This design was run with modified .lib files in place of the original ASAP7 PDK's. Gate delays, capacitances and power were changed (see the excerpt below), so these are not the results of the original ASAP7. The PDK's .lef, .gds and wire RC files are unchanged.

$ cat src/rtl/icache_refill_ctrl.sv
// -----------------------------------------------------------------------------
// icache_refill_ctrl
//
// Purpose:
//   Refill controller for an instruction cache. On a fetch miss it issues one
//   block-aligned read request to memory, collects WORD_COUNT beats into a
//   block register, and pulses the cache write strobe once the block is
//   complete. A memory error on any beat aborts the refill with a one-cycle
//   error pulse and no cache write. Only one refill is ever outstanding.
//
// Ports:
//   clk, arstn      clock, asynchronous active-low reset
//   i_fetch_req     core fetch request this cycle
//   i_fetch_addr    fetch address (also presented to the cache)
//   i_hit           cache hit for i_fetch_addr
//   i_addr_ma       cache-reported misaligned fetch address
//   o_stall         core must hold i_fetch_addr stable
//   o_cache_we      one-cycle cache block write strobe
//   o_block         assembled refill block
//   o_mem_req       memory block-read request valid
//   o_mem_addr      block-aligned read address
//   i_mem_gnt       memory accepts the request
//   i_mem_rvalid    read beat valid
//   i_mem_rdata     read beat data
//   i_mem_err       memory error, qualified by i_mem_rvalid
//   o_refill_err    one-cycle pulse, refill aborted
// -----------------------------------------------------------------------------
module icache_refill_ctrl #(
   parameter int ADDR_WIDTH  = 64,
   parameter int WORD_SIZE   = 32,
   parameter int WORD_COUNT  = 16,
   parameter int BLOCK_WIDTH = 512
) (
   input  logic                   clk,
   input  logic                   arstn,
   input  logic                   i_fetch_req,
   input  logic [ADDR_WIDTH-1:0]  i_fetch_addr,
   input  logic                   i_hit,
   input  logic                   i_addr_ma,
   output logic                   o_stall,
   output logic                   o_cache_we,
   output logic [BLOCK_WIDTH-1:0] o_block,
   output logic                   o_mem_req,
   output logic [ADDR_WIDTH-1:0]  o_mem_addr,
   input  logic                   i_mem_gnt,
   input  logic                   i_mem_rvalid,
   input  logic [WORD_SIZE-1:0]   i_mem_rdata,
   input  logic                   i_mem_err,
   output logic                   o_refill_err
);

   // Byte-offset bits inside one block, and beat counter width.
   localparam int OFFS_W = $clog2(BLOCK_WIDTH / 8);
   localparam int CNT_W  = $clog2(WORD_COUNT);

   // Mask that clears the in-block byte offset of a fetch address.
   localparam logic [ADDR_WIDTH-1:0] OFFS_MASK = ADDR_WIDTH'((64'd1 << OFFS_W) - 64'd1);

   typedef enum logic [1:0] {
      IDLE  = 2'd0,
      REQ   = 2'd1,
      FILL  = 2'd2,
      WRITE = 2'd3
   } state_e;

   state_e                 state_q, state_d;
   logic [CNT_W-1:0]       cnt_q, cnt_d;
   logic [BLOCK_WIDTH-1:0] block_q, block_d;
   logic [ADDR_WIDTH-1:0]  addr_q, addr_d;

   logic miss;
   logic beat_ok;
   logic beat_err;
   logic last_beat;

   assign miss      = i_fetch_req & ~i_hit & ~i_addr_ma;
   // Beats only count in FILL; rvalid elsewhere is ignored.
   assign beat_ok   = (state_q == FILL) & i_mem_rvalid & ~i_mem_err;
   assign beat_err  = (state_q == FILL) & i_mem_rvalid &  i_mem_err;
   assign last_beat = beat_ok & (cnt_q == CNT_W'(WORD_COUNT - 1));

   // --------------------------------------------------------------------------
   // State register
   // --------------------------------------------------------------------------
   // NOTE: sequential state uses non-blocking assignments so every register
   // samples the pre-edge value of every other register.
   always_ff @(posedge clk or negedge arstn) begin
      if (!arstn) begin
         state_q <= IDLE;
      end else begin
         state_q <= state_d;
      end
   end

   // --------------------------------------------------------------------------
   // Next-state logic
   // --------------------------------------------------------------------------
   // NOTE: every always_comb output gets a default first, so no path can
   // leave it unassigned and infer a latch.
   always_comb begin
      state_d = state_q;
      unique case (state_q)
         IDLE:  if (miss)      state_d = REQ;
         REQ:   if (i_mem_gnt) state_d = FILL;
         FILL: begin
            if (beat_err)       state_d = IDLE;
            else if (last_beat) state_d = WRITE;
         end
         WRITE: state_d = IDLE;
         default: state_d = IDLE;
      endcase
   end

   // --------------------------------------------------------------------------
   // Outputs
   // --------------------------------------------------------------------------
   always_comb begin
      o_mem_req    = 1'b0;
      o_cache_we   = 1'b0;
      o_stall      = 1'b0;
      o_refill_err = 1'b0;
      unique case (state_q)
         // The miss stall is combinational from the fetch inputs; it is
         // gated by arstn so an asserted reset forces it low immediately.
         IDLE:  o_stall = miss & arstn;
         REQ: begin
            o_stall   = 1'b1;
            o_mem_req = 1'b1;
         end
         FILL: begin
            o_stall      = 1'b1;
            o_refill_err = beat_err;
         end
         WRITE: begin
            o_stall    = 1'b1;
            o_cache_we = 1'b1;
         end
         default: ;
      endcase
   end

   // --------------------------------------------------------------------------
   // Datapath: refill address, beat counter, block assembly
   // --------------------------------------------------------------------------
   always_comb begin
      addr_d  = addr_q;
      cnt_d   = cnt_q;
      block_d = block_q;
      if (state_q == IDLE && miss) begin
         addr_d = i_fetch_addr & ~OFFS_MASK;
         cnt_d  = '0;
      end
      if (beat_ok) begin
         block_d[cnt_q*WORD_SIZE +: WORD_SIZE] = i_mem_rdata;
         // Wraps to zero after the last beat.
         cnt_d = cnt_q + 1'b1;
      end
   end

   // NOTE: the block register is a visible output with a defined reset value,
   // so it is reset like control state rather than left as uninitialised data.
   always_ff @(posedge clk or negedge arstn) begin
      if (!arstn) begin
         addr_q  <= '0;
         cnt_q   <= '0;
         block_q <= '0;
      end else begin
         addr_q  <= addr_d;
         cnt_q   <= cnt_d;
         block_q <= block_d;
      end
   end

   assign o_block    = block_q;
   assign o_mem_addr = addr_q;

endmodule

$ cat config.mk
export PLATFORM = asap7
export DESIGN_NAME = icache_refill_ctrl
export DESIGN_NICKNAME = d
export VERILOG_FILES = /design/src/rtl/icache_refill_ctrl.sv
export SDC_FILE = /design/constraint.sdc
export NUM_CORES = 1
export LEC_CHECK = 0
export ABC_CLOCK_PERIOD_IN_PS = 200
export BC_NLDM_LIB_FILES = /design/modified/asap7sc7p5t_AO_RVT_FF_nldm_211120.lib /design/modified/asap7sc7p5t_INVBUF_RVT_FF_nldm_220122.lib /design/modified/asap7sc7p5t_OA_RVT_FF_nldm_211120.lib /design/modified/asap7sc7p5t_SIMPLE_RVT_FF_nldm_211120.lib /design/modified/asap7sc7p5t_SEQ_RVT_FF_nldm_220123.lib
export BUFFER_PORTS_ARGS = -buffer_cell BUFx3_ASAP7_75t_R
export CAP_MARGIN = 25
export CORE_MARGIN = 2
export CORE_UTILIZATION = 53
export CORNER = BC
export DETAILED_ROUTE_END_ITERATION = 12
export GPL_TIMING_DRIVEN = 0
export PLACE_DENSITY = 0.81
export RECOVER_POWER = 100
export SYNTH_ARGS = -nofsm -noshare
export SYNTH_HDL_FRONTEND = slang
export SYNTH_SLANG_ARGS = --single-unit
$ cat constraint.sdc
# times in ps, capacitances in fF
create_clock -name clk -period 200 [get_ports clk]
set_clock_uncertainty 20 [all_clocks]
set_input_delay 40 -clock clk [delete_from_list [all_inputs] [get_ports clk]]
set_output_delay 40 -clock clk [all_outputs]
set_load 5 [all_outputs]
$ cat asap7_excerpts/config.mk
# Some lines of asap7/config.mk
# The design's config.mk overrides what is set with ?=.
export DONT_USE_CELLS          = *x1p*_ASAP7* *xp*_ASAP7*
export DONT_USE_CELLS          += SDF* ICG*
export IO_PLACER_H             ?= M4
export IO_PLACER_V             ?= M5
export PLACE_DENSITY ?= 0.60
export MIN_ROUTING_LAYER       ?= M2
export MIN_CLK_ROUTING_LAYER   ?= M4
export MAX_ROUTING_LAYER       ?= M7
$ cat asap7_excerpts/tech.lef
# Some lines of asap7/lef/asap7_tech_1x_201209.lef
LAYER M2
  TYPE ROUTING ;
  DIRECTION HORIZONTAL ;
  WIDTH 0.018 ;
  PITCH 0.045 0.036 ;
END M2
LAYER M3
  TYPE ROUTING ;
  DIRECTION VERTICAL ;
  PITCH 0.036 ;
  WIDTH 0.018 ;
END M3
LAYER M4
  TYPE ROUTING ;
  DIRECTION HORIZONTAL ;
  PITCH 0.048 ;
  WIDTH 0.024 ;
END M4
LAYER M5
  TYPE ROUTING ;
  DIRECTION VERTICAL ;
  PITCH 0.048 ;
  WIDTH 0.024 ;
END M5
LAYER M6
  TYPE ROUTING ;
  DIRECTION HORIZONTAL ;
  PITCH 0.064 ;
  WIDTH 0.032 ;
END M6
LAYER M7
  TYPE ROUTING ;
  DIRECTION VERTICAL ;
  PITCH 0.064 ;
  WIDTH 0.032 ;
  TYPE ROUTING ;
  DIRECTION VERTICAL ;
END M7
# Some lines of asap7/lef/asap7sc7p5t_28_R_1x_220121a.lef
SITE asap7sc7p5t
  CLASS CORE ;
  SIZE 0.054 BY 0.270 ;
END asap7sc7p5t
$ cat asap7_excerpts/setRC.tcl
# Some lines of asap7/setRC.tcl
# kohm/um and fF/um, for estimates until the routed wires are extracted.
set_layer_rc -layer M2 -resistance 4.62311E-02 -capacitance 1.84542E-01
set_layer_rc -layer M3 -resistance 3.63251E-02 -capacitance 1.53955E-01
set_layer_rc -layer M4 -resistance 2.03083E-02 -capacitance 1.89434E-01
set_layer_rc -layer M5 -resistance 1.93005E-02 -capacitance 1.71593E-01
set_layer_rc -layer M6 -resistance 1.18619E-02 -capacitance 1.76146E-01
set_layer_rc -layer M7 -resistance 1.25311E-02 -capacitance 1.47030E-01
set_wire_rc -signal -resistance 3.23151E-02 -capacitance 1.73323E-01
set_wire_rc -clock -resistance 5.13971E-02 -capacitance 1.44549E-01
$ cat asap7_excerpts/modified/cells.lib
/* modified .lib: these are not the original PDK's values */
/* An excerpt, not the whole library; the values are the modified ones that the flow read. Cells:
   for some kinds of gate, the type with the most instances after synthesis of run 1. Some cells of
   the worst setup path after synthesis of run 1 are included. Some of that path's arcs have their
   delay table, with only the index points near the path's slews and loads. Further tables are
   examples, with their first few index points only. Units and nominal conditions, the same in each
   file, are given once. Other cells, attributes and tables are omitted. */
/* /design/modified/asap7sc7p5t_AO_RVT_FF_nldm_211120.lib (modified) */
library (asap7sc7p5t_AO_RVT_FF_nldm_211120) {
  delay_model : table_lookup;
  capacitive_load_unit (1,ff);
  leakage_power_unit : "1pW";
  time_unit : "1ps";
  voltage_unit : "1V";
  nom_voltage : 0.77;
  lu_table_template (delay_template_7x7_x1) {
    variable_1 : input_net_transition;
    variable_2 : total_output_net_capacitance;
  }
  power_lut_template (power_template_7x7_x1) {
    variable_1 : input_transition_time;
    variable_2 : total_output_net_capacitance;
  }
  cell (AO21x1_ASAP7_75t_R) {
    area : 0.08748;
    leakage_power () {
      value : 44.2882;
    }
    pin (Y) {
      direction : output;
      function : "(A1 * A2) + (B)";
      timing () {
        related_pin : "A2";
        timing_sense : positive_unate;
        timing_type : combinational;
        cell_rise (delay_template_7x7_x1) {
          index_1 ("10, 20");
          index_2 ("0.72, 1.44");
          values ( \
            "13.6353, 15.8799", \
            "15.7839, 18.0834" \
          );
        }
      }
      internal_power () {
        related_pin : "B";
        when : "(!A1 * !A2)";
        rise_power (power_template_7x7_x1) {
          index_1 ("5, 10");
          index_2 ("0.72, 1.44");
          values ( \
            "0.0934222, 0.0978173", \
            "0.0889365, 0.092553" \
          );
        }
      }
    }
    pin (A1) {
      direction : input;
      capacitance : 0.73781;
    }
    pin (A2) {
      direction : input;
      capacitance : 0.754666;
    }
    pin (B) {
      direction : input;
      capacitance : 0.755011;
    }
  }
}
/* /design/modified/asap7sc7p5t_INVBUF_RVT_FF_nldm_220122.lib (modified) */
library (asap7sc7p5t_INVBUF_RVT_FF_nldm_211120) {
  lu_table_template (delay_template_7x7_x1) {
    variable_1 : input_net_transition;
    variable_2 : total_output_net_capacitance;
  }
  cell (BUFx2_ASAP7_75t_R) {
    area : 0.0729;
    leakage_power () {
      value : 44.3591;
    }
    pin (Y) {
      direction : output;
      function : "A";
    }
    pin (A) {
      direction : input;
      capacitance : 0.525108;
    }
  }
  cell (BUFx6f_ASAP7_75t_R) {
    area : 0.1458;
    pin (Y) {
      direction : output;
      function : "A";
      timing () {
        related_pin : "A";
        timing_sense : positive_unate;
        timing_type : combinational;
        cell_rise (delay_template_7x7_x1) {
          index_1 ("5, 10, 20, 40");
          index_2 ("5.76, 11.52");
          values ( \
            "11.9768, 14.7087", \
            "13.4341, 16.1423", \
            "15.8101, 18.53", \
            "19.0847, 21.8728" \
          );
        }
      }
    }
    pin (A) {
      direction : input;
      capacitance : 1.21318;
    }
  }
  cell (INVx1_ASAP7_75t_R) {
    area : 0.04374;
    leakage_power () {
      value : 31.6377;
    }
    pin (Y) {
      direction : output;
      function : "!A";
    }
    pin (A) {
      direction : input;
      capacitance : 0.567484;
    }
  }
  cell (INVx2_ASAP7_75t_R) {
    area : 0.05832;
    pin (Y) {
      direction : output;
      function : "!A";
      timing () {
        related_pin : "A";
        timing_sense : negative_unate;
        timing_type : combinational;
        cell_fall (delay_template_7x7_x1) {
          index_1 ("5, 10");
          index_2 ("1.44, 2.88, 5.76");
          values ( \
            "5.81654, 8.06575, 12.4658", \
            "7.26557, 10.0103, 14.5036" \
          );
        }
      }
    }
    pin (A) {
      direction : input;
      capacitance : 1.09597;
    }
  }
}
/* /design/modified/asap7sc7p5t_OA_RVT_FF_nldm_211120.lib (modified) */
library (asap7sc7p5t_OA_RVT_FF_nldm_211120) {
  lu_table_template (delay_template_7x7_x1) {
    variable_1 : input_net_transition;
    variable_2 : total_output_net_capacitance;
  }
  cell (OA21x2_ASAP7_75t_R) {
    area : 0.10206;
    leakage_power () {
      value : 55.6447;
    }
    pin (Y) {
      direction : output;
      function : "(A1 * B) + (A2 * B)";
      timing () {
        related_pin : "A1";
        timing_sense : positive_unate;
        timing_type : combinational;
        cell_rise (delay_template_7x7_x1) {
          index_1 ("5, 10, 20");
          index_2 ("1.44, 2.88");
          values ( \
            "18.7783, 21.8166", \
            "20.533, 23.572", \
            "23.8971, 26.9048" \
          );
        }
      }
    }
    pin (A1) {
      direction : input;
      capacitance : 0.655458;
    }
    pin (A2) {
      direction : input;
      capacitance : 0.687399;
    }
    pin (B) {
      direction : input;
      capacitance : 0.6745;
    }
  }
}
/* /design/modified/asap7sc7p5t_SIMPLE_RVT_FF_nldm_211120.lib (modified) */
library (asap7sc7p5t_SIMPLE_RVT_FF_nldm_250407) {
  lu_table_template (delay_template_7x7) {
    variable_1 : input_net_transition;
    variable_2 : total_output_net_capacitance;
  }
  power_lut_template (power_template_7x7) {
    variable_1 : input_transition_time;
    variable_2 : total_output_net_capacitance;
  }
  cell (AND3x1_ASAP7_75t_R) {
    area : 0.08748;
    cell_leakage_power : 52.2307;
    leakage_power () {
      value : 52.2307;
    }
    pin (Y) {
      direction : output;
      function : "(A * B * C)";
      timing () {
        related_pin : "A";
        timing_sense : positive_unate;
        timing_type : combinational;
        cell_rise (delay_template_7x7) {
          index_1 ("5, 10, 20");
          index_2 ("0.72, 1.44, 2.88");
          values ( \
            "15.5534, 18.0812, 22.3976", \
            "16.7933, 19.3071, 23.6168", \
            "19.2512, 21.7781, 26.1014" \
          );
        }
      }
      internal_power () {
        related_pin : "C";
        rise_power (power_template_7x7) {
          index_1 ("5, 10, 20");
          index_2 ("0.72, 1.44, 2.88");
          values ( \
            "0.228139, 0.234334, 0.24181", \
            "0.221412, 0.22754, 0.23504", \
            "0.21517, 0.21918, 0.22586" \
          );
        }
      }
    }
    pin (A) {
      direction : input;
      capacitance : 0.692521;
    }
    pin (B) {
      direction : input;
      capacitance : 0.649194;
    }
    pin (C) {
      direction : input;
      capacitance : 0.684142;
    }
  }
  cell (NAND2x1_ASAP7_75t_R) {
    area : 0.08748;
    cell_leakage_power : 45.2741;
    leakage_power () {
      value : 45.2741;
    }
    pin (Y) {
      direction : output;
      function : "(!A) + (!B)";
      timing () {
        related_pin : "A";
        timing_sense : negative_unate;
        timing_type : combinational;
        cell_rise (delay_template_7x7) {
          index_1 ("5, 10, 20");
          index_2 ("0.72, 1.44, 2.88");
          values ( \
            "10.4692, 13.1722, 18.4266", \
            "12.6819, 15.4011, 20.6912", \
            "16.5973, 19.8327, 25.3314" \
          );
        }
      }
    }
    pin (A) {
      direction : input;
      capacitance : 1.1653;
    }
    pin (B) {
      direction : input;
      capacitance : 1.16699;
    }
  }
  cell (NOR2x1_ASAP7_75t_R) {
    area : 0.08748;
    cell_leakage_power : 35.7809;
    leakage_power () {
      value : 35.7809;
    }
    pin (Y) {
      direction : output;
      function : "(!A * !B)";
      timing () {
        related_pin : "A";
        timing_sense : negative_unate;
        timing_type : combinational;
        cell_rise (delay_template_7x7) {
          index_1 ("10, 20, 40");
          index_2 ("1.44, 2.88, 5.76");
          values ( \
            "8.25707, 11.3376, 17.4163", \
            "9.87059, 13.2935, 19.4291", \
            "12.0654, 16.1606, 23.1461" \
          );
        }
      }
    }
    pin (A) {
      direction : input;
      capacitance : 1.11123;
    }
    pin (B) {
      direction : input;
      capacitance : 1.12627;
    }
  }
  cell (OR3x1_ASAP7_75t_R) {
    area : 0.08748;
    cell_leakage_power : 48.0524;
    leakage_power () {
      value : 48.0524;
    }
    pin (Y) {
      direction : output;
      function : "(A) + (B) + (C)";
    }
    pin (A) {
      direction : input;
      capacitance : 0.522956;
    }
    pin (B) {
      direction : input;
      capacitance : 0.49055;
    }
    pin (C) {
      direction : input;
      capacitance : 0.517014;
    }
  }
  cell (OR5x1_ASAP7_75t_R) {
    area : 0.11664;
    pin (Y) {
      direction : output;
      function : "(A) + (B) + (C) + (D) + (E)";
      timing () {
        related_pin : "D";
        timing_sense : positive_unate;
        timing_type : combinational;
        cell_fall (delay_template_7x7) {
          index_1 ("5, 10");
          index_2 ("0.72, 1.44, 2.88");
          values ( \
            "29.7748, 32.8226, 37.7733", \
            "30.6708, 33.7204, 38.6584" \
          );
        }
      }
    }
    pin (A) {
      direction : input;
      capacitance : 0.453872;
    }
    pin (B) {
      direction : input;
      capacitance : 0.417982;
    }
    pin (C) {
      direction : input;
      capacitance : 0.416379;
    }
    pin (D) {
      direction : input;
      capacitance : 0.416704;
    }
    pin (E) {
      direction : input;
      capacitance : 0.449319;
    }
  }
  cell (TIEHIx1_ASAP7_75t_R) {
    area : 0.04374;
    cell_leakage_power : 0.743768;
    leakage_power () {
      value : 0.743768;
    }
    pin (H) {
      direction : output;
      function : "1";
    }
  }
}
/* /design/modified/asap7sc7p5t_SEQ_RVT_FF_nldm_220123.lib (modified) */
library (asap7sc7p5t_SEQ_RVT_FF_nldm_220123) {
  lu_table_template (delay_template_7x7) {
    variable_1 : input_net_transition;
    variable_2 : total_output_net_capacitance;
  }
  power_lut_template (passive_power_template_7x1) {
    variable_1 : input_transition_time;
  }
  cell (DFFASRHQNx1_ASAP7_75t_R) {
    area : 0.37908;
    leakage_power () {
      value : 116.309;
    }
    pin (QN) {
      direction : output;
      function : "IQN";
      timing () {
        related_pin : "CLK";
        timing_sense : non_unate;
        timing_type : rising_edge;
        cell_rise (delay_template_7x7) {
          index_1 ("5, 10, 20");
          index_2 ("0.72, 1.44");
          values ( \
            "29.5551, 32.3806", \
            "30.7672, 33.6008", \
            "32.9334, 35.7674" \
          );
        }
      }
    }
    pin (CLK) {
      direction : input;
      capacitance : 0.49812;
      internal_power () {
        when : "(!D * !RESETN * !SETN * !QN)";
        rise_power (passive_power_template_7x1) {
          index_1 ("5, 10, 20");
          values ( \
            "0.25422, 0.250542, 0.246979" \
          );
        }
      }
    }
    pin (D) {
      direction : input;
      capacitance : 0.617195;
    }
    pin (RESETN) {
      direction : input;
      capacitance : 0.79488;
    }
    pin (SETN) {
      direction : input;
      capacitance : 1.15282;
    }
    ff (IQN,IQNN) {
      clear : "!SETN";
      clocked_on : "CLK";
      next_state : "!D";
      preset : "!RESETN";
    }
  }
}
Results with the modified .lib:
The excerpt's cells in the synthesized netlist of run 1

Instances and area:

| cell type        | count | area (um^2) |
|---|---|---|
| DFFASRHQNx1      | 576   | 218.350 |
| INVx1            | 576   | 25.194 |
| AO21x1           | 524   | 45.840 |
| AND3x1           | 295   | 25.807 |
| OA21x2           | 173   | 17.656 |
| BUFx2            | 132   | 9.623 |
| NOR2x1           | 98    | 8.573 |
| OR3x1            | 34    | 2.974 |
| BUFx6f           | 20    | 2.916 |
| NAND2x1          | 12    | 1.050 |
| INVx2            | 3     | 0.175 |
| OR5x1            | 2     | 0.233 |
| TIEHIx1          | 1     | 0.044 |
| other types (19) | 168   | 17.292 |
| total            | 2614  | 375.727 |

Worst setup path after synthesis of run 1, arc by arc

No wires, ideal clock.

Path kind: input-to-reg
Input arrival: 40.0 ps

Arc by arc:

| cell type | timing arc | transitions | slew at the input (ps) | fanout | load (fF) | arc delay (ps) | output arrival (ps) |
|---|---|---|---|---|---|---|---|
| BUFx6f    | A->Y       | rise->rise  | 0.0                    | 8      | 6.79      | 11.0           | 51.0 |
| INVx2     | A->Y       | rise->fall  | 9.4                    | 4      | 1.90      | 7.9            | 59.0 |
| OR5x1     | D->Y       | fall->fall  | 9.2                    | 1      | 0.52      | 29.7           | 88.7 |
| BUFx2     | A->Y       | fall->fall  | 9.8                    | 6      | 6.05      | 19.8           | 108.5 |
| NOR2x1    | A->Y       | fall->rise  | 16.7                   | 6      | 5.60      | 18.4           | 126.9 |
| BUFx6f    | A->Y       | rise->rise  | 29.6                   | 10     | 7.55      | 18.2           | 145.2 |
| AO21x1    | A2->Y      | rise->rise  | 10.7                   | 1      | 0.62      | 13.5           | 158.6 |

Arrival time: 158.6 ps
Data required time: 168.2 ps
Path slack: 9.6 ps

Results with the modified .lib:
==> results of run 1 <==
[through the flow]
stage	hold slack (ps)	power [uW]	cell area [um2]
2_1_floorplan	6.477	7622	401.1
5_1_grt	0.9887	12670	523.4
3_3_place_gp	23.10	9320	466.0
6_report	-2.347	12380	523.4
4_1_cts	0.1079	12140	513.9
3_5_place_dp	23.29	9348	467.9
[logic make-up (layout without fill, tap and decap cells)]
group / after synthesis / in the layout / share of synthesized area (%)
compound gates: 720 / 720 / 17.55
buf+inv: 809 / 1990 / 12.14
flops: 576 / 576 / 58.11
other cells: 2 / 582 / 0.02328
simple gates: 507 / 507 / 12.17
[placed cells by master (no fill, tap or decap), types with 3 or more instances in the layout]
cell	Yosys	final
AND2x2_ASAP7_75t_R	25	25
AND3x1_ASAP7_75t_R	295	290
AND3x2_ASAP7_75t_R	1	5
AND4x1_ASAP7_75t_R	25	25
AND5x2_ASAP7_75t_R	3	3
AO21x1_ASAP7_75t_R	524	524
AO21x2_ASAP7_75t_R	16	16
AOI21x1_ASAP7_75t_R	3	3
BUFx12f_ASAP7_75t_R	3	13
BUFx16f_ASAP7_75t_R	0	32
BUFx2_ASAP7_75t_R	132	505
BUFx24_ASAP7_75t_R	0	6
BUFx3_ASAP7_75t_R	63	736
BUFx4f_ASAP7_75t_R	11	18
BUFx6f_ASAP7_75t_R	20	84
BUFx8_ASAP7_75t_R	0	3
DFFASRHQNx1_ASAP7_75t_R	576	576
INVx1_ASAP7_75t_R	576	573
INVx2_ASAP7_75t_R	3	5
INVx3_ASAP7_75t_R	0	5
INVx4_ASAP7_75t_R	0	4
NAND2x2_ASAP7_75t_R	2	12
NOR2x1_ASAP7_75t_R	98	97
OA21x2_ASAP7_75t_R	173	173
OAI21x1_ASAP7_75t_R	3	3
OR2x2_ASAP7_75t_R	3	3
OR3x1_ASAP7_75t_R	34	33
TIEHIx1_ASAP7_75t_R	1	576
TIELOx1_ASAP7_75t_R	1	6
[registers in the layout, summed over array words and instances (netlist names)]
name	count
o_block	512
o_mem_addr	58
state_q	2
cnt_q	4
[per-layer routing]
metal	global-route usage, %	up-vias	wire, um
M3	34.44	4459	6706
M7	0.09497	-	9
M6	0	2	13
M5	4.840	18	808
M4	8.363	662	2757
M1	-	11080	-
M2	35.54	18110	3766
[worst max-delay path: stages]
cell	delay [ps]
BUFx2_ASAP7_75t_R	14
BUFx2_ASAP7_75t_R	18
BUFx2_ASAP7_75t_R	19
BUFx24_ASAP7_75t_R	23
BUFx24_ASAP7_75t_R	45
BUFx3_ASAP7_75t_R	18
BUFx16f_ASAP7_75t_R	18
[synth_stat cells, types with 3 or more instances]
cell type	number
AND3x1_ASAP7_75t_R	295
AO21x2_ASAP7_75t_R	16
OR2x2_ASAP7_75t_R	3
AND4x1_ASAP7_75t_R	25
BUFx12f_ASAP7_75t_R	3
INVx1_ASAP7_75t_R	576
BUFx4f_ASAP7_75t_R	11
DFFASRHQNx1_ASAP7_75t_R	576
AND5x2_ASAP7_75t_R	3
BUFx3_ASAP7_75t_R	63
OA21x2_ASAP7_75t_R	173
NOR2x1_ASAP7_75t_R	98
AND2x2_ASAP7_75t_R	25
AO21x1_ASAP7_75t_R	524
BUFx2_ASAP7_75t_R	132
BUFx6f_ASAP7_75t_R	20
AOI21x1_ASAP7_75t_R	3
NAND2x1_ASAP7_75t_R	12
INVx2_ASAP7_75t_R	3
OR3x1_ASAP7_75t_R	34
OAI21x1_ASAP7_75t_R	3
[final cells by class]
cell class	instances	area, um2	share of cell area, %
Buffer	228	24.13	4.610
Clock buffer	42	11.30	2.159
Clock inverter	13	1.954	0.3733
Inverter	580	25.57	4.886
Multi-Input combinational cell	1227	112.5	21.50
Sequential cell	576	218.4	41.72
Tap cell	246	7.173	1.371
Tie cell	582	25.46	4.864
Timing Repair Buffer	1127	96.94	18.52
[power breakdown]
group          internal [uW]  switching [uW]  total [uW]
clock network           1070            1580        2650
logic                   1960            4000        5950
registers               3360             427        3780
total                   6380            6010       12400
[worst max path at each step]
stage	start	to	cells after the start
final	arstn	o_block[208]$_DFFE_PN0P_	7
after global routing	state_q[1]$_DFFE_PN0P_	o_block[86]$_DFFE_PN0P_	8
after CTS	state_q[1]$_DFFE_PN0P_	o_refill_err	4
after detailed placement	arstn	o_block[15]$_DFFE_PN0P_	3
after global placement	arstn	o_stall	5
after floorplan	i_mem_rvalid	o_block[483]$_DFFE_PN0P_	7
[timing repair]
item / 4_1_cts / 5_1_grt
cloned: 3 / 20
hold endpoints to repair: 508 / 55
resized for setup: 99 / 96
setup buffers: 18 / 31
endpoints found under the setup margin: 724 / 1047
pin swaps: 7 / 4
hold buffers: 385 / 7
==> impl_metrics.env, run 1 <==
export IMPL_run_status="finished with violations"
export IMPL_failed_checks="negative hold slack, max-capacitance violations, max-slew violations, negative setup slack"
export IMPL_hold_worst_slack_ps=-2.347
export IMPL_asyncSetResetFlopFracSynth_pct=100.0
export IMPL_synth_top_cell_area_share_pct=58.11
export IMPL_wire_per_inst_um=3.043
export IMPL_antenna_diode_count=0
export IMPL_yosys_most_used_dff="DFFASRHQNx1_ASAP7_75t_R"
export IMPL_first_global_vias=28730
export IMPL_max_slew_margin_rel_pct=-44.03
export IMPL_n_fill_cell=3174
export IMPL_crit_required_ps=258
export IMPL_cts_root_buf="BUFx8_ASAP7_75t_R"
export IMPL_fp_dieH_um=30.63
export IMPL_final_net_count=4457
export IMPL_h_tree_depth=1
export IMPL_endpoint_kind="asynchronous set/reset pin"
export IMPL_placeable_area_um2=703.0
export IMPL_maximum_number_of_pins_on_one_net_before_global_route_repair=156
export IMPL_finalSetupTns_ps=-13746
export IMPL_ys_top_cells_by_area="DFFASRHQNx1_ASAP7_75t_R 58%, AO21x1_ASAP7_75t_R 12%, AND3x1_ASAP7_75t_R 6.9%"
export IMPL_critPathArrivalTime_ps=291
export IMPL_drtAntennaViolNets=0
export IMPL_grt_total_usage_pct=16.86
export IMPL_finalCritPeriodShare_pct=116.4
export IMPL_yosys_warnings=1
export IMPL_critPathKind="in2async"
export IMPL_report_final_hold_viol_count=3
export IMPL_core_rowCount=98
export IMPL_clk_pin_slew_worst_paths_ps=20
export IMPL_dp_hpwl_mm=9.231
export IMPL_layout_area_overhead_pct=39.30
export IMPL_finish_stage_setup_viols=916
export IMPL_r2r_worst_path_cells=8
export IMPL_cts_tree="built"
export IMPL_post_synth_num_cell_types=32
export IMPL_regToRegSetupSlack_ps=-30
export IMPL_io_buffers=660
export IMPL_floorplan_die_width_um=30.63
export IMPL_power_density_nw_per_um2=23660
export IMPL_tritoncts_num_buffers=31
export IMPL_worst_path_fanout_max=139
export IMPL_grt_pass1_wl_mm=19.22
export IMPL_leakagePower_uw=0.1719
export IMPL_drv_cap=2
export IMPL_max_clock_freq_mhz=4295
export IMPL_vias_post_dr=34330
export IMPL_synth_cells=2614
export IMPL_synthDominantAreaCellType="DFFASRHQNx1_ASAP7_75t_R"
export IMPL_ys_seq_elements=576
export IMPL_worstReg2RegStart="state_q[1]$_DFFE_PN0P_"
export IMPL_clock_sinks=576
export IMPL_insertion_delay_ps=72
export IMPL_die_area_um2=937.9
export IMPL_critPathLaunchType="primary input"
export IMPL_io_pin_count=684
export IMPL_worst_slew_pin_transition_ps=460.9
export IMPL_timing_final_ws_setup_ps=-32.85
export IMPL_endpoint_of_the_worst_slack_reg_to_reg_timing_path="o_block[86]$_DFFE_PN0P_"
export IMPL_globalplace_congestion=0.6063
export IMPL_drt_pass1_iterations=4
export IMPL_floorplan_initialDensity_pct=53.45
export IMPL_dpl_cell_count=4104
export IMPL_final_core_utilization_pct=74.45
export IMPL_place_worst_setup_slack_ps=-29.69
export IMPL_cts_max_path_buffers=3
export IMPL_class_of_the_tightest_hold_or_removal_check="in2async"
export IMPL_synthesis_area_per_instance_um2=0.1437
export IMPL_detail_route_drc_violations=0
export IMPL_ys_seq_area_share_pct=58.11
export IMPL_wirelength_mm=14.06
export IMPL_post_synth_instance_area_um2=375.7
export IMPL_layout_drive_gt1_share_pct=37.94
export IMPL_drt_initial_drc_count=1064
export IMPL_vdd_ir_drop_worst_v=0.01720
export IMPL_finish_cell_count_without_fillers=4621
export IMPL_globalRouteOverflowTotal=0
export IMPL_maxSlewViolCount=252
export IMPL_detail_route_vias_per_cell=7.429
export IMPL_final_period_minus_worst_setup_slack_ps=232.9
export IMPL_rsz_0062_raised_after_global_routing="yes"
Power figures use the tool's default switching activity.
==> run 2, diff against run 1 <==
Settings changed: ABC_AREA set to 1, PLACE_DENSITY 0.81 to 0.8.
Results with the modified .lib:
==> run 2 against run 1 <==
  * The flow finishes with violations (max-slew violations, negative setup slack)
  * Non-clock buffer count is 36 lower
  * Setup slack worse by 11 ps
  * Critical endpoint is now o_block[319]$_DFFE_PN0P_
  * Clock power is 2% higher
  * Via count is 15% higher
  * Largest power group unchanged
  * Global-route usage is 0.35 points lower
==> impl_metrics.env, run 2 <==
export IMPL_grtUsagem4_pct=8.813
export IMPL_critPathArrivalTime_ps=307
export IMPL_detail_route_vias_per_cell=6.955
export IMPL_tritoncts_num_buffers=34
export IMPL_final_core_utilization_pct=72.53
export IMPL_synth_cells=3684
export IMPL_grt_busiest_layer="M2"
export IMPL_clk_pin_slew_worst_paths_ps=12
export IMPL_regToRegSetupSlack_ps=-38
export IMPL_clock_sinks=576
export IMPL_class_of_the_tightest_hold_or_removal_check="in2async"
export IMPL_worst_path_fanout_max=115
export IMPL_failed_checks="max-slew violations, negative setup slack"
export IMPL_floorplan_die_width_um=33.60
export IMPL_critical_path_top_delay_cell="BUFx2_ASAP7_75t_R"
export IMPL_cts_max_path_buffers=3
export IMPL_run_status="finished with violations"
export IMPL_grt_total_usage_pct=16.52
export IMPL_detail_route_drc_violations=0
export IMPL_synthDominantAreaCellType="DFFASRHQNx1_ASAP7_75t_R"
export IMPL_m2_usage_pct=35.16
export IMPL_ys_seq_elements=576
export IMPL_grtUsagem3_pct=33.26
export IMPL_wirelength_mm=16.34
export IMPL_yosys_warnings=1
export IMPL_layout_area_overhead_pct=35.78
export IMPL_timing_final_ws_setup_ps=-44.22
export IMPL_die_area_um2=1129
export IMPL_cts_tree="built"
export IMPL_m3RoutedLength_mm=7.733
export IMPL_synthesis_area_per_instance_um2=0.1261
export IMPL_synth_top_cell_area_share_pct=47.02
export IMPL_endpoint_kind="asynchronous set/reset pin"
export IMPL_most_common_layout_cells="1232 x NOR2x1_ASAP7_75t_R, 774 x BUFx3_ASAP7_75t_R, 751 x INVx1_ASAP7_75t_R"
export IMPL_wl_m2_mm=4.787
export IMPL_dp_hpwl_mm=11.17
export IMPL_drt_pass1_iterations=6
export IMPL_synth_commonest_cells="1337 x NOR2x1_ASAP7_75t_R, 758 x INVx1_ASAP7_75t_R, 576 x DFFASRHQNx1_ASAP7_75t_R"
export IMPL_globalRouteOverflowTotal=0
export IMPL_fp_dieH_um=33.60
export IMPL_vdd_ir_drop_worst_v=0.008861
export IMPL_endpoint_of_the_worst_slack_reg_to_reg_timing_path="o_block[37]$_DFFE_PN0P_"
export IMPL_hold_worst_slack_ps=4.655
export IMPL_antenna_diode_count=0
export IMPL_cp_startpoint="arstn"
export IMPL_maximum_number_of_pins_on_one_net_before_global_route_repair=148
export IMPL_finish_stage_setup_viols=729
export IMPL_worstReg2RegStart="state_q[0]$_DFFE_PN0P_"
export IMPL_first_global_vias=33340
export IMPL_dpl_cell_area_um2=563.5
export IMPL_place_worst_setup_slack_ps=-114.6
export IMPL_largest_reg_flops=512
export IMPL_post_synth_num_cell_types=30
export IMPL_layout_drive_gt1_share_pct=31.33
export IMPL_vias_post_dr=39370
export IMPL_leakagePower_uw=0.2376
export IMPL_r2r_worst_path_cells=11
export IMPL_report_final_hold_viol_count=0
export IMPL_ys_seq_area_share_pct=47.02
export IMPL_critPathLaunchType="primary input"
export IMPL_worst_slew_pin_transition_ps=352.1
export IMPL_cp_endpoint="o_block[319]$_DFFE_PN0P_"
export IMPL_core_rowCount=109
export IMPL_yosys_most_used_dff="DFFASRHQNx1_ASAP7_75t_R"
export IMPL_power_density_nw_per_um2=20600
export IMPL_insertion_delay_ps=64
export IMPL_drt_initial_drc_count=1226
export IMPL_crit_path_cell_trace="BUFx8 > BUFx2 > BUFx16f > BUFx24"
export IMPL_final_net_count=5468
export IMPL_wire_per_inst_um=2.886
export IMPL_post_synth_instance_area_um2=464.4
export IMPL_h_tree_depth=2
export IMPL_finalSetupTns_ps=-18254
export IMPL_max_slew_margin_rel_pct=-10.04
export IMPL_crit_required_ps=263
export IMPL_finalCritPeriodShare_pct=122.1
export IMPL_max_clock_freq_mhz=4095
export IMPL_io_pin_count=684
export IMPL_ys_top_cells_by_area="DFFASRHQNx1_ASAP7_75t_R 47%, NOR2x1_ASAP7_75t_R 25%, INVx1_ASAP7_75t_R 7.1%"
export IMPL_placeable_area_um2=869.3
export IMPL_critPathKind="in2async"
export IMPL_grt_pass1_wl_mm=22.20
export IMPL_yosys_cell_count_top_type="NOR2x1_ASAP7_75t_R"
export IMPL_drv_cap=0
export IMPL_drtAntennaViolNets=0
export IMPL_io_buffers=670
export IMPL_timing_critical_path_slowest_cell_delay_ps=65
export IMPL_rsz_0062_raised_after_global_routing="yes"
export IMPL_maxSlewViolCount=40
export IMPL_floorplan_initialDensity_pct=53.42
export IMPL_m4_length_mm=2.995
export IMPL_globalplace_congestion=0.6326
export IMPL_final_period_minus_worst_setup_slack_ps=244.2
export IMPL_cts_root_buf="BUFx8_ASAP7_75t_R"
export IMPL_commonest_non_fill_non_tap_cell_in_the_layout="NOR2x1_ASAP7_75t_R"
export IMPL_asyncSetResetFlopFracSynth_pct=100.0
export IMPL_fin_area_um2=630.5
run 2: cell type report:
type / count / area, um2
Fill cell: 4294 / 238.8
Sequential cell: 576 / 218.4
Multi-Input combinational cell: 1982 / 196.7
Timing Repair Buffer: 1066 / 97.86
Inverter: 869 / 40.36
Buffer: 253 / 30.28
Tie cell: 582 / 25.46
Clock buffer: 43 / 11.62
Tap cell: 273 / 7.961
Clock inverter: 17 / 1.939
run 2: logic make-up after synthesis:
group	count (synthesis)	synth area share, %
buffers and inverters	1125	13.16
and+or+nand+nor	1844	37.17
AOI/OAI and AO/OA	137	2.634
other	2	0.01884
DFF	576	47.02
run 2: stage by stage:
stage | std cells | power [uW]
floorplan | 4264 | 8119
global placement | 5207 | 9834
detailed placement | 5211 | 9817
CTS | 5581 | 12700
global route | 5661 | 13310
finish | 5661 | 12990
run 2: power by group:
part           switching (uW)  total (uW)  internal (uW)
registers                 394        3940           3550
clock network            1610        2700           1090
logic                    4460        6350           1890
run 2: layer usage:
layer  share of wire (%)  vias up
M1                     -    13480
M2                    29    20940
M3                    47     4228
M4                    18      701
M5                   4.9       18
M6                 0.086        0
M7                     0        -
run 2: worst min path at each step:
stage | start | endpoint | cells after the start
finish | arstn | o_block[399]$_DFFE_PN0P_ | 2
global route | i_mem_rdata[17] | o_block[113]$_DFFE_PN0P_ | 6
CTS | i_fetch_addr[42] | o_mem_addr[42]$_DFFE_PN0P_ | 6
detailed placement | o_block[409]$_DFFE_PN0P_ | o_block[409]$_DFFE_PN0P_ | 3
global placement | o_block[356]$_DFFE_PN0P_ | o_block[356]$_DFFE_PN0P_ | 3
floorplan | arstn | cnt_q[0]$_DFFE_PN0P_ | 0
run 2: what timing repair did:
action,4_1_cts,5_1_grt
setup buffers,53,70
endpoints found under the hold margin,381,67
gates resized for setup,208,204
gates cloned,35,17
setup endpoints to repair,597,773
pin swaps,33,44
hold buffers,222,1
run 2: critical path, delay by kind of cell:
family	cells	cell delay, ps
buf+inv	4	141
==> run 3, diff against run 2 <==
Settings changed: GPL_TIMING_DRIVEN 0 to not set.
Results with the modified .lib:
==> run 3 against run 2 <==
  * The run ends with negative setup slack unresolved
  * Via count increased by 3.5%
  * Fmax increased by 4.1%
  * Register-to-register slack better by 4 ps
  * Clock power is 2% higher
  * Combinational power is 7.1% higher
  * Hold slack worse by 2.5 ps
  * Critical path depth grew 1
  * Sequential share of layout area is 2.2 points lower
  * Global-route usage is 0.15 points higher
  * Sequential power is 1% higher
  * Cell area is 6.6% higher
==> impl_metrics.env, run 3 (synthesized netlist as in run 2, its figures left out) <==
export IMPL_final_period_minus_worst_setup_slack_ps=234.7
export IMPL_area_of_combinational_cells_with_multiple_inputs_um2=215.5
export IMPL_critPathLaunchType="register"
export IMPL_vdd_ir_drop_worst_v=0.01053
export IMPL_finalCritPeriodShare_pct=117.3
export IMPL_critical_path_top_delay_cell="DFFASRHQNx1_ASAP7_75t_R"
export IMPL_part_of_the_total_power_dissipated_in_combinational_logic_pct=50.2
export IMPL_dpl_cell_area_um2=570.6
export IMPL_insertion_delay_ps=65
export IMPL_report_final_hold_viol_count=0
export IMPL_cts_max_path_buffers=3
export IMPL_final_net_count=5584
export IMPL_tritoncts_num_buffers=34
export IMPL_timing_critical_path_slowest_cell_delay_ps=35
export IMPL_detail_route_vias_per_cell=7.049
export IMPL_h_tree_depth=2
export IMPL_antenna_diode_count=0
export IMPL_finalSetupTns_ps=-12974
export IMPL_fin_area_um2=672.4
export IMPL_worst_slew_pin_transition_ps=279.4
export IMPL_cts_tree="built"
export IMPL_grt_total_usage_pct=16.67
export IMPL_core_rowCount=109
export IMPL_globalplace_congestion=0.6227
export IMPL_n_fill_cell=3404
export IMPL_p_switching_uw=6743
export IMPL_regArea_um2=218.4
export IMPL_detail_route_drc_violations=0
export IMPL_failed_checks="negative setup slack"
export IMPL_finish_stage_setup_viols=577
export IMPL_crit_path_cell_trace="BUFx3 > AND2x4 > INVx4 > AO21x1 > BUFx3"
export IMPL_dp_hpwl_mm=10.80
export IMPL_wirelength_mm=16.90
export IMPL_fp_dieH_um=33.60
export IMPL_regToRegSetupSlack_ps=-34
export IMPL_clock_sinks=576
export IMPL_cp_top_family="buffers and inverters"
export IMPL_wire_per_inst_um=2.924
export IMPL_first_global_vias=34320
export IMPL_maximum_number_of_pins_on_one_net_before_global_route_repair=90
export IMPL_layout_drive_gt1_share_pct=42.24
export IMPL_drt_initial_drc_count=925
export IMPL_cp_startpoint="state_q[1]$_DFFE_PN0P_"
export IMPL_run_status="finished with violations"
export IMPL_largest_reg_flops=512
export IMPL_placeable_area_um2=869.3
export IMPL_max_slew_margin_rel_pct=12.68
export IMPL_cts_root_buf="BUFx8_ASAP7_75t_R"
export IMPL_critPathKind="reg2out"
export IMPL_hold_worst_slack_ps=2.136
export IMPL_drt_pass1_iterations=6
export IMPL_timing_final_ws_setup_ps=-34.66
export IMPL_critPathMostFrequentCell="BUFx3_ASAP7_75t_R"
export IMPL_clock_power_share_pct=20.4
export IMPL_endpoint_kind="primary output"
export IMPL_class_of_the_tightest_hold_or_removal_check="in2async"
export IMPL_leakagePower_uw=0.2725
export IMPL_floorplan_initialDensity_pct=53.42
export IMPL_floorplan_die_width_um=33.60
export IMPL_grt_pass1_wl_mm=22.68
export IMPL_io_buffers=671
export IMPL_most_common_layout_cells="918 x BUFx3_ASAP7_75t_R, 831 x NOR2x1_ASAP7_75t_R, 596 x INVx1_ASAP7_75t_R"
export IMPL_drv_cap=0
export IMPL_worst_path_fanout_max=3
export IMPL_critPathArrivalTime_ps=175
export IMPL_globalRouteOverflowTotal=0
export IMPL_cp_buffers_inverters=3
export IMPL_layout_area_overhead_pct=44.80
export IMPL_rsz_0062_raised_after_global_routing="yes"
export IMPL_worstReg2RegStart="state_q[0]$_DFFE_PN0P_"
export IMPL_vias_post_dr=40740
export IMPL_power_switching_fraction_pct=49.79
export IMPL_clk_pin_slew_worst_paths_ps=12
export IMPL_io_pin_count=684
export IMPL_commonest_non_fill_non_tap_cell_in_the_layout="BUFx3_ASAP7_75t_R"
export IMPL_power_density_nw_per_um2=20140
export IMPL_die_area_um2=1129
export IMPL_p_int_uw=6800
export IMPL_pwr_share_seq_pct=29.4
export IMPL_max_clock_freq_mhz=4262
export IMPL_drtAntennaViolNets=0
export IMPL_crit_required_ps=140
export IMPL_maxSlewViolCount=0
-- run 3: cell count changes in the layout (fill, tap and decap cells not counted), moves of 24 or more --
cell                 change
NOR2x1_ASAP7_75t_R     -401
NOR2x2_ASAP7_75t_R     +400
INVx1_ASAP7_75t_R      -155
INVx2_ASAP7_75t_R      +154
BUFx3_ASAP7_75t_R      +144
BUFx2_ASAP7_75t_R      -104
BUFx6f_ASAP7_75t_R      +68
NOR3x1_ASAP7_75t_R      +34
NOR3x2_ASAP7_75t_R      -34
BUFx12f_ASAP7_75t_R     +24
-- run 3: final timing paths --
path | cells past startpoint | endpoint
min in group clk | 5 | o_block[78]$_DFFE_PN0P_
max in group asynchronous | 5 | o_block[217]$_DFFE_PN0P_
worst min-delay path | 3 | o_block[412]$_DFFE_PN0P_
worst min register to register | 3 | o_block[255]$_DFFE_PN0P_
worst max register to register | 11 | o_block[90]$_DFFE_PN0P_
worst max-delay path | 5 | o_stall
-- run 3: timing repair --
action / 4_1_cts / 5_1_grt
pin swaps: 84 / 81
resized for setup: 529 / 428
endpoints found under the setup margin: 543 / 762
cloned: 38 / 14
hold buffers: 243 / 0
setup buffers: 41 / 169
endpoints found under the hold margin: 511 / 0
-- run 3: final cells by class --
type / instances / area share, %
inverters: 869 / 6.353
clock inverters: 16 / 0.3448
tie cells: 582 / 3.786
multi-input cells: 1981 / 32.05
flip-flops and latches: 576 / 32.47
well taps: 273 / 1.184
clock buffers: 46 / 1.780
repair buffers: 1436 / 22.03
-- run 3: power by group through the flow --
| stage | combinational [uW] | sequential [uW] | clock, uW |
|---|---|---|---|
| final | 6800 | 3990 | 2760 |
| after global routing | 6990 | 4010 | 2850 |
| after CTS | 6250 | 3960 | 2720 |
| after detailed placement | 5900 | 3970 | 0 |
| after global placement | 5860 | 3960 | 0 |
| after floorplan | 4200 | 3910 | 0 |
-- run 3: metrics by stage --
stage | cells | setup slack [ps] | total power [uW] | utilization, %
after floorplan | 4264 | -5.536 | 8119 | -
after global placement | 5226 | -17.71 | 9824 | 65.64
after detailed placement | 5226 | -20.43 | 9868 | 65.64
after CTS | 5608 | -35.24 | 12930 | 73.72
after global routing | 5779 | -40.10 | 13840 | 77.35
final | 5779 | -34.66 | 13540 | 77.35
-- run 3: per-layer routing --
| metal | global-route usage [%] | part of all wire, % | wire [um] |
|---|---|---|---|
| M2 | 35.61 | 27 | 4516 |
| M3 | 34.23 | 49 | 8289 |
| M4 | 8.465 | 20 | 3336 |
| M5 | 3.490 | 4.4 | 740 |
| M6 | 0 | 0.071 | 12 |
| M7 | 0 | 0.018 | 3 |
-- run 3: worst reg2reg max path, delay by kind of cell, from the launching register on --
family	cells	stage delay (ps)
flip-flops	1	37
AND/OR/NAND/NOR	4	69
buffers and inverters	7	105
